### config.mk
export PLATFORM = ihp-sg13g2
export DESIGN_NAME = rgb_layer_mux
export DESIGN_NICKNAME = d
export VERILOG_FILES = /design/src/rtl/rgb_layer_mux.sv
export SDC_FILE = /design/constraint.sdc
export NUM_CORES = 1
export LEC_CHECK = 0
export BUFFER_PORTS_ARGS = -buffer_cell sg13g2_buf_4
export CORE_MARGIN = 18
export CORE_UTILIZATION = 27
export CTS_CLUSTER_DIAMETER = 50
export DETAILED_ROUTE_END_ITERATION = 8
export PLACE_DENSITY_LB_ADDON = 0.08
export REMOVE_ABC_BUFFERS = 1
export SLEW_MARGIN = 20
export SYNTH_ARGS = -nofsm -noshare
export SYNTH_HDL_FRONTEND = slang
export SYNTH_SLANG_ARGS = --single-unit
### constraint.sdc
create_clock -name clk -period 2.1 [get_ports clk]
set_input_delay 0.315 -clock clk [delete_from_list [all_inputs] [get_ports clk]]
set_output_delay 0.315 -clock clk [all_outputs]
set_load 0.01 [all_outputs]
### src/rtl/rgb_layer_mux.sv
// rgb_layer_mux
//   Two-stage pixel-colour selector sitting between the layer generators and
//   the VGA DAC registers. Each pixel picks one of NUM_LAYERS RGB sources
//   from a visibility mask. The mask is first gated by per-layer blinking,
//   which is timed in frames. Blanking pixels are forced to black.
//
// Ports
//   clk          system clock, rising edge
//   rst          asynchronous active-high reset
//   pixel_en     pixel strobe; the pipeline advances only when high
//   frame_start  one-cycle pulse at the start of each frame
//   active_video pixel lies in the visible area
//   mode         0 = strict one-hot, 1 = priority (lowest index wins)
//   visible      per-layer visibility
//   blink_mask   per-layer blink participation
//   rgb_in       packed layer colours, layer i at [i*COLOR_W +: COLOR_W]
//   rgb_out      selected colour (registered)
//   rgb_valid    rgb_out holds a pixel that has completed the pipeline
//   conflict     more than one effective layer was visible (aligned with rgb_out)
//   blink_phase  current blink phase (registered)
module rgb_layer_mux #(
    parameter int unsigned          NUM_LAYERS = 4,
    parameter int unsigned          COLOR_W    = 24,
    parameter logic [COLOR_W-1:0]   BG_COLOR   = 24'hFFFFFF,
    parameter int unsigned          BLINK_DIV  = 30
) (
    input  logic                            clk,
    input  logic                            rst,
    input  logic                            pixel_en,
    input  logic                            frame_start,
    input  logic                            active_video,
    input  logic                            mode,
    input  logic [NUM_LAYERS-1:0]           visible,
    input  logic [NUM_LAYERS-1:0]           blink_mask,
    input  logic [NUM_LAYERS*COLOR_W-1:0]   rgb_in,
    output logic [COLOR_W-1:0]              rgb_out,
    output logic                            rgb_valid,
    output logic                            conflict,
    output logic                            blink_phase
);

    localparam int unsigned       CNT_W    = (BLINK_DIV > 1) ? $clog2(BLINK_DIV) : 1;
    localparam logic [CNT_W-1:0]  CNT_LAST = CNT_W'(BLINK_DIV - 1);

    logic [CNT_W-1:0]       r_blink_cnt;
    logic                   r_blink_phase;

    logic [NUM_LAYERS-1:0]  w_eff;
    logic                   w_any;
    logic                   w_multi;
    logic [COLOR_W-1:0]     w_win;
    logic [COLOR_W-1:0]     w_s1_color;

    logic [COLOR_W-1:0]     r_s1_color;
    logic                   r_s1_conflict;
    logic                   r_s1_active;
    logic                   r_s1_valid;

    logic [COLOR_W-1:0]     r_rgb_out;
    logic                   r_conflict;
    logic                   r_valid;

    // Frame-based blink timer; runs regardless of pixel_en.
    always_ff @(posedge clk or posedge rst) begin
        if (rst) begin
            r_blink_cnt   <= '0;
            r_blink_phase <= 1'b0;
        end else if (frame_start) begin
            if (r_blink_cnt == CNT_LAST) begin
                r_blink_cnt   <= '0;
                r_blink_phase <= ~r_blink_phase;
            end else begin
                r_blink_cnt <= r_blink_cnt + CNT_W'(1);
            end
        end
    end

    // The scan records the lowest-index winner and detects a second set
    // bit in the same pass, so priority select and conflict share one loop.
    // For exactly one set bit, the lowest-index winner is also the one-hot pick.
    always_comb begin
        w_eff   = visible & ~(blink_mask & {NUM_LAYERS{r_blink_phase}});
        w_any   = 1'b0;
        w_multi = 1'b0;
        w_win   = BG_COLOR;
        for (int unsigned i = 0; i < NUM_LAYERS; i++) begin
            if (w_eff[i]) begin
                if (!w_any) begin
                    w_win = rgb_in[i*COLOR_W +: COLOR_W];
                end
                w_multi = w_multi | w_any;
                w_any   = 1'b1;
            end
        end
        w_s1_color = (!mode && w_multi) ? BG_COLOR : w_win;
    end

    // Stage 1: selection result
    always_ff @(posedge clk or posedge rst) begin
        if (rst) begin
            r_s1_color    <= '0;
            r_s1_conflict <= 1'b0;
            r_s1_active   <= 1'b0;
            r_s1_valid    <= 1'b0;
        end else if (pixel_en) begin
            r_s1_color    <= w_s1_color;
            r_s1_conflict <= w_multi;
            r_s1_active   <= active_video;
            r_s1_valid    <= 1'b1;
        end
    end

    // Stage 2: blanking and output registers
    always_ff @(posedge clk or posedge rst) begin
        if (rst) begin
            r_rgb_out  <= '0;
            r_conflict <= 1'b0;
            r_valid    <= 1'b0;
        end else if (pixel_en) begin
            r_valid <= r_s1_valid;
            if (r_s1_active) begin
                r_rgb_out  <= r_s1_color;
                r_conflict <= r_s1_conflict;
            end else begin
                r_rgb_out  <= '0;
                r_conflict <= 1'b0;
            end
        end
    end

    assign rgb_out     = r_rgb_out;
    assign rgb_valid   = r_valid;
    assign conflict    = r_conflict;
    assign blink_phase = r_blink_phase;

endmodule

==> results.cfg, run 1 <==
[status]
status = finished, violations left
violations = fanout limit

[logic_synthesis]
synth_area_leader_cell = dfrbpq_1
synth.avg_cell_area_sq_um = 14.81
mappedNetlistArea_sq_um = 7185
ys_seq_elements = 59
synth_top_area_share = 0.4024
synthTopCellsByCount = o21ai_1 (64), dfrbpq_1 (59), nor2b_1 (48)
synth_area_leaders = dfrbpq_1 (40%), o21ai_1 (8.1%), a22oi_1 (6.3%)
synthCells = 485
yosysMostFrequentCell = o21ai_1
synth_seq_area_share = 0.4024
ys_types = 25
ys.flop_type = dfrbpq_1
yosysWarnings = 1

[clock_tree]
htree_levels = 4
cts_tree = done
hold_buffers = 0
cts_root_buffer = buf_8
clockBufferDepth = 2
path_clk_slew_ns = 0.03
post-cts-setup-buffers = 0
cts_resized = 0
cts_sinks = 59
cts_made_buffers = 17
insertion_delay_ns = 0.30

[detailed_routing]
antenna_left = 0
via_count = 4142
drt-pass1-iter-count = 4
drt_wl_total_mm = 21.75
drtIter0Drc = 268
wl_per_cell_um = 33.01
routed_via_density = 6.285
drcViolationCount = 0

[final_layout]
final_nets = 766
area_growth_pct = 38.61
fillers = 1658
drive_gt1_frac = 0.2504
n_antenna_cell = 0

[floorplanning]
core_sq_um = 25830
die-area_sq_um = 39650
nWellTaps = 0
num_rows = 42
ios = 137
start_util = 0.2781
die_h_um = 199.1
fp.dieW_um = 199.1

[min_path]
hold_class = in2reg
worstHoldStart = frame_start
hold_end = r_blink_cnt[0]
whs_path_depth = 2

[critical_path]
regToRegEndpoint = r_s1_color[14]
critPathMaxFanout = 8
cp.required_ns = 2.27
critPathKind = reg2reg
cp-start-kind = flop
reg2reg_depth = 6
ff2ff_setup_slack_ns = 0.50
crit_path_end_kind = flop
regToRegStartpoint = blink_phase
worstPathArrival_ns = 1.77

[run]
max-cap-violations = 0

[power]
seqPwrFrac = 0.449
p_sw_uw = 910.8
p_int_mw = 3.377
clkPwrFrac = 0.371
leakagePower_nw = 1066
p_per_area_nw_per_um2 = 430.7
p_sw_frac = 0.2124
comb_power_share = 0.180
ir_drop_v = 0.007088

[place]
dpl.hpwl_mm = 18.09
place_congestion = 0.5580
port_buffers = 136
dp_slack_ns = 0.4292

[timing]
layout_min_cycle_time_ns = 1.597
maxSlewHeadroom = 0.7812
period_share = 0.7604
fin_setup_tns_ns = 0
fmax_mhz = 626.2
drv_fanout = 1
setup_violations = 0
drv_slew = 0
rsz0062_at_grt = false
finalHoldViolations = 0
worst_slew_pin_slew_ns = 0.5485
worst_slack_ns = 0.5031
clock_skew_ns = 0.01430

[global_routing]
grt_pass1_vias = 4421
grt_use_total = 0.07425
antenna_found_initial = 0
grt_overflow_total = 0
grt_max_degree = 17
grt_pass1_wl_mm = 32.41
-- cell usage in the layout, fill, tap and decap left out, drive strengths merged --
cell type    n
a21o        26
a21oi       25
a221oi      27
a22oi       42
and2        28
and3        25
buf        227
dfrbpq      59
inv         34
mux2         2
nand2        6
nand2b       2
nand3       12
nand3b      24
nand4        2
nor2         1
nor2b       48
nor3         2
o21ai       64
or2          1
xor2         2
-- worst max path at each step --
stage                   from        endpoint  depth (start not counted)
3_3_place_gp   blink_mask[2]  r_s1_color[14]                          7
6_report         blink_phase  r_s1_color[14]                          6
5_1_grt          blink_phase   r_s1_color[3]                          6
2_1_floorplan    blink_phase   r_s1_color[0]                          4
3_5_place_dp   blink_mask[2]  r_s1_color[14]                          7
4_1_cts          blink_phase   r_s1_color[3]                          6
-- power groups by stage --
| stage | Sequential (mW) | Clock (mW) | Combinational [mW] |
|---|---|---|---|
| 5_1_grt | 1.95 | 1.66 | 0.853 |
| 4_1_cts | 1.93 | 1.62 | 0.782 |
| 3_5_place_dp | 1.94 | 0 | 0.775 |
| 6_report | 1.93 | 1.59 | 0.774 |
| 2_1_floorplan | 1.92 | 0 | 0.378 |
| 3_3_place_gp | 1.94 | 0 | 0.773 |
-- flip-flops by register name (all words and copies together) (netlist names) --
| signal | flops |
|---|---|
| r_s1_color | 24 |
| rgb_out | 24 |
| r_blink_cnt | 5 |
| blink_phase | 1 |
| conflict | 1 |
| r_s1_active | 1 |
| r_s1_conflict | 1 |
| r_s1_valid | 1 |
| rgb_valid | 1 |
-- critical path, cell delays in order, from the launching register on --
cell and delay, ns:
dfrbpq_1 0.26, nand2_2 0.12, buf_2 0.17, a22oi_1 0.10, a221oi_1 0.49, buf_2 0.24, nand3b_1 0.09
-- logic make-up (layout without fill, tap and decap cells) --
logic type	count (synthesis)	in the layout	share of synthesized area
multiplexers	2	2	0.005052
flip-flops	59	59	0.4024
AND/OR/NAND/NOR	151	151	0.2157
buffers and inverters	87	261	0.09649
XOR/XNOR	2	2	0.004041
AO/OA/AOI/OAI	184	184	0.2764
-- stage by stage --
step	instance area, sq um	power [mW]	hold slack, ns	std cells	util
CTS	9959	4.326	0.1439	659	0.3855
global route	9959	4.468	0.1289	659	0.3855
finish	9959	4.289	0.1637	659	0.3855
global placement	9183	2.711	0.2867	637	0.3555
detailed placement	9183	2.715	0.2860	637	0.3555
floorplan	6650	2.301	0.2637	427	-
-- layout make-up --
| class | count | area (sq um) | share of cell area |
|---|---|---|---|
| multi-input cells | 339 | 3602 | 0.3616 |
| flip-flops and latches | 59 | 2890 | 0.2902 |
| repair buffers | 210 | 2533 | 0.2543 |
| clock buffers | 17 | 749.3 | 0.07524 |
| inverters | 29 | 157.9 | 0.01585 |
| clock inverters | 5 | 27.22 | 0.002733 |
-- layer usage --
metal / part of all wire / GRT usage / wire length (um) / vias up
Metal1: - / - / - / 2141
Metal5: 0 / 0 / 0 / -
Metal2: 0.50 / 0.1814 / 10910 / 1891
Metal3: 0.46 / 0.1211 / 10080 / 110
Metal4: 0.035 / 0.0008953 / 767 / 0
Note: power is estimated with default switching activity, not from simulation.
==> run 2: changes to the inputs <==
Clock period 2.1 ns to 1.7 ns, I/O delays scaled along.
==> run 2 against run 1 <==
  * The run still ends with fanout limit unresolved
  * Hold slack got worse by 0.053 ns
  * Die area did not move
  * First-iteration DRC count fell by 23%
  * Via count fell by 2.1%
  * Worst setup slack got worse by 0.18 ns
  * Clock skew fell by 0.010 ns
  * Global-route usage fell by 0.054 points
  * Sequential power rose by 23%
  * Core utilization rose by 0.15 points
  * Critical path depth rose by 1
  * Count of clock-buffer cells in the layout did not move
  * Largest cell class unchanged
  * Largest power group unchanged
  * Highest routed layer unchanged
==> results.cfg, run 2 (synthesis results as in run 1) <==
[critical_path]
critPathSlowestCell = dfrbpq_1
ff2ff_setup_slack_ns = 0.33
cp-start-kind = flop
cp.required_ns = 1.86
crit_path_end_kind = flop
reg2reg_depth = 7
regToRegEndpoint = r_s1_color[7]
critPathMaxFanout = 8
cp-startpoint = blink_phase
worstPathArrival_ns = 1.54
regToRegStartpoint = blink_phase
critPathKind = reg2reg
worst_path_most_repeated_cell = buf_1
max_stage_delay_ns = 0.28
worstPathCellList = nand2_2 > buf_1 > buf_1 > buf_1 > and3_1 > o21ai_1 > nand3b_1

[timing]
drv_fanout = 1
rsz0062_at_grt = false
maxSlewHeadroom = 0.9062
fin_setup_tns_ns = 0
finalHoldViolations = 0
layout_min_cycle_time_ns = 1.374
setup_violations = 0
whs_ns = 0.1104
worst_slew_pin_slew_ns = 0.2352
drv_slew = 0
fmax_mhz = 727.8
period_share = 0.8083
clock_skew_ns = 0.004002

[clock_tree]
cts_sinks = 59
hold_buffers = 0
path_clk_slew_ns = 0.03
htree_levels = 4
cts_tree = done
post-cts-setup-buffers = 0
cts_resized = 0
insertion_delay_ns = 0.29
clockBufferDepth = 2
cts_made_buffers = 17
cts_root_buffer = buf_8

[global_routing]
metal3_usage = 0.1202
grt_use_total = 0.07371
use_metal4 = 0.003357
top_usage_layer = Metal2
grt_overflow_total = 0
grt_pass1_wl_mm = 32.25
antenna_found_initial = 0
metal2_usage = 0.1776
grt_pass1_vias = 4481
grt_max_degree = 17

[status]
status = finished, violations left
violations = fanout limit

[place]
port_buffers = 136
place_congestion = 0.5545
place_inst = 642
dpl.hpwl_mm = 17.91

[floorplanning]
nWellTaps = 0
core_sq_um = 25830
die_h_um = 199.1
fp.dieW_um = 199.1
ios = 137
die-area_sq_um = 39650
num_rows = 42
start_util = 0.2781

[power]
p_per_area_nw_per_um2 = 528.3
power_mw = 5.282
leakagePower_nw = 1055
ir_drop_v = 0.009882

[final_layout]
mostFrequentLayoutCells = buf_4 (138), buf_1 (72), o21ai_1 (64)
mostFrequentLayoutCell = buf_4
final_util = 0.3870
n_antenna_cell = 0
area_growth_pct = 39.14
layout.cells.non_filler = 664
drive_gt1_frac = 0.2455
final_nets = 771

[detailed_routing]
dr_wl_metal3_mm = 9.844
wl_per_cell_um = 32.42
drcViolationCount = 0
antenna_left = 0
wl_metal2_mm = 11.03
via_count = 4053
routed_via_density = 6.104
drt-pass1-iter-count = 4
metal4_length_um = 652
drt_wl_total_mm = 21.53
drtIter0Drc = 206

[run]
max-cap-violations = 0

[min_path]
worstHoldStart = frame_start
whs_path_depth = 2
hold_class = in2reg
hold_end = r_blink_cnt[0]
-- run 2: power by group --
group / switching (mW) / internal [mW]
combinational: 0.432 / 0.519
sequential: 0.135 / 2.24
clock: 0.541 / 1.41
total: 1.11 / 4.17
-- run 2: worst max-delay path by stage --
stage	cells past startpoint	slack, ns	end
after floorplan	4	-0.27	r_s1_color[0]
after global placement	7	0.36	r_s1_color[21]
after detailed placement	7	0.32	r_s1_color[17]
after CTS	7	0.32	r_s1_color[7]
after global routing	7	0.20	r_s1_color[7]
final	7	0.33	r_s1_color[7]
-- run 2: critical path, delay by kind of cell (launching register included) --
kind	cells	cell delay, ns
buf+inv	3	0.46
compound gates	1	0.12
flops	1	0.28
simple gates	3	0.40
-- run 2: layout make-up --
type / instances / area (sq um)
Sequential cell: 59 / 2890
Inverter: 29 / 157.9
Multi-Input combinational cell: 339 / 3602
Timing Repair Buffer: 215 / 2571
Clock inverter: 5 / 27.22
Clock buffer: 17 / 749.3
Fill cell: 1706 / 15840
-- run 2: through the flow --
stage / worst slack [ns] / area (sq um)
after floorplan: -0.2695 / 6650
after global placement: 0.3581 / 9221
after detailed placement: 0.3158 / 9221
after CTS: 0.3232 / 9997
after global routing: 0.1978 / 9997
final: 0.3259 / 9997
-- run 2: layer usage --
metal   share of wire  vias up
Metal1              -     2153
Metal2           0.51     1824
Metal3           0.46       76
Metal4          0.030        0
Metal5              0        -
==> run 3: changes to the inputs <==
Clock period 1.7 ns to 1.3 ns, I/O delays scaled along.
==> run 3 against run 2 <==
  * The run still ends with fanout limit unresolved
  * Register-to-register slack got worse by 0.16 ns
  * Sequential power increased by 30%
  * Non-clock buffer count up 11
  * Clock power grew 31%
  * Cell area grew 1.8%
  * Global-route usage hardly changed
  * Cell count rose by 1.7%
  * Count of clock-buffer cells in the layout is the same
  * Worst setup slack worse by 0.16 ns
  * Critical endpoint is now r_s1_color[19]
  * Largest cell class unchanged
  * Largest power group unchanged
  * Highest routed layer is now Metal5
==> results.cfg, run 3 (synthesis results as in run 1) <==
[timing]
drv_fanout = 1
layout_min_cycle_time_ns = 1.138
fin_setup_tns_ns = 0
maxSlewHeadroom = 0.8926
fmax_mhz = 878.5
period_share = 0.8756
worst_slew_pin_slew_ns = 0.2693
clock_skew_ns = 0.004303
drv_slew = 0
worst_slack_ns = 0.1617
finalHoldViolations = 0
setup_violations = 0
rsz0062_at_grt = false
whs_ns = 0.06285

[detailed_routing]
via_count = 4131
antenna_left = 0
drtIter0Drc = 201
drcViolationCount = 0
drt_wl_total_mm = 21.61
drt-pass1-iter-count = 5
wl_per_cell_um = 32.01
routed_via_density = 6.120

[critical_path]
critPathKind = reg2reg
max_stage_delay_ns = 0.23
cp-start-kind = flop
worstPathArrival_ns = 1.31
reg2reg_depth = 6
worstPathCellList = nand2_2 > nand4_1 > a221oi_1 > buf_2 > buf_2 > nand3b_1
regToRegEndpoint = r_s1_color[19]
cp.required_ns = 1.47
crit_path_end_kind = flop
critPathSlowestCell = dfrbpq_2
critPathMaxFanout = 8
regToRegStartpoint = blink_phase
ff2ff_setup_slack_ns = 0.16
worst_path_most_repeated_cell = buf_2

[global_routing]
metal2_usage = 0.1761
grt_overflow_total = 0
grt_max_degree = 17
top_usage_layer = Metal2
metal3_usage = 0.1236
grt_use_total = 0.07361
use_metal4 = 0
grt_pass1_vias = 4441
grt_pass1_wl_mm = 32.08
antenna_found_initial = 0

[floorplanning]
ios = 137
num_rows = 42
die_h_um = 199.1
start_util = 0.2781
die-area_sq_um = 39650
nWellTaps = 0
core_sq_um = 25830
fp.dieW_um = 199.1

[clock_tree]
cts_root_buffer = buf_8
insertion_delay_ns = 0.29
hold_buffers = 0
htree_levels = 4
cts_sinks = 59
cts_made_buffers = 17
path_clk_slew_ns = 0.03
clockBufferDepth = 2
cts_tree = done
post-cts-setup-buffers = 0

[final_layout]
final_nets = 782
n_antenna_cell = 0
fillers = 1668
mostFrequentLayoutCells = buf_4 (139), o21ai_1 (64), buf_1 (62)
area_growth_pct = 41.69
seqCellArea_sq_um = 2892
multiInputGateArea_sq_um = 3602
mostFrequentLayoutCell = buf_4
drive_gt1_frac = 0.2741
final_util = 0.3941

[power]
p_per_area_nw_per_um2 = 681.3
ir_drop_v = 0.009408
leakagePower_nw = 1049

[min_path]
hold_end = r_blink_cnt[0]
worstHoldStart = frame_start
whs_path_depth = 2
hold_class = in2reg

[status]
status = finished, violations left
violations = fanout limit

[place]
dp_slack_ns = 0.05002
place_congestion = 0.5455
port_buffers = 136
dpl.hpwl_mm = 17.99

[run]
max-cap-violations = 0
-- run 3: worst max-delay path by stage --
stage | slack (ns) | to | cells past startpoint | from
2_1_floorplan | -0.67 | r_s1_color[0] | 4 | blink_phase
3_3_place_gp | 0.1 | r_s1_color[15] | 6 | blink_phase
3_5_place_dp | 0.05 | r_s1_color[0] | 6 | blink_phase
4_1_cts | 0.03 | r_s1_color[0] | 6 | blink_phase
5_1_grt | 0.04 | r_s1_color[19] | 6 | blink_phase
6_report | 0.16 | r_s1_color[19] | 6 | blink_phase
-- run 3: stage by stage --
stage                     cells  instance area [sq um]  power [mW]
after floorplan             427                   6650       3.716
after global placement      653                   9393       4.393
after detailed placement    653                   9393       4.407
after CTS                   675                  10170       7.004
after global routing        675                  10180       7.229
final                       675                  10180       6.936
-- run 3: layout make-up --
class	count	share of cell area
repair buffers	226	0.2704
multi-input cells	339	0.3538
inverters	29	0.01551
clock buffers	17	0.07361
flip-flops and latches	59	0.2841
clock inverters	5	0.002673
-- run 3: timing repair --
| action | in CTS | in global routing |
|---|---|---|
| gates resized for setup | 0 | 6 |
| endpoints found under the hold margin | 0 | 0 |
| endpoints found under the setup margin | 0 | 18 |
-- run 3: layer usage --
layer	share of wire	vias to the layer above	wire length, um
Metal1	-	2166	-
Metal2	0.51	1840	11050
Metal3	0.47	121	10050
Metal4	0.022	4	479
Metal5	0.0011	-	24
-- run 3: worst max-delay path: cells and delay by family (launching register included) --
kind | cells | cell delay [ns]
and+or+nand+nor | 3 | 0.32
buffers and inverters | 2 | 0.29
DFF | 1 | 0.23
AOI/OAI and AO/OA | 1 | 0.19
-- run 3: power by group --
group          switching [mW]  internal, mW
logic                   0.571         0.705
clock network           0.706          1.85
registers               0.172          2.93
total                    1.45          5.48
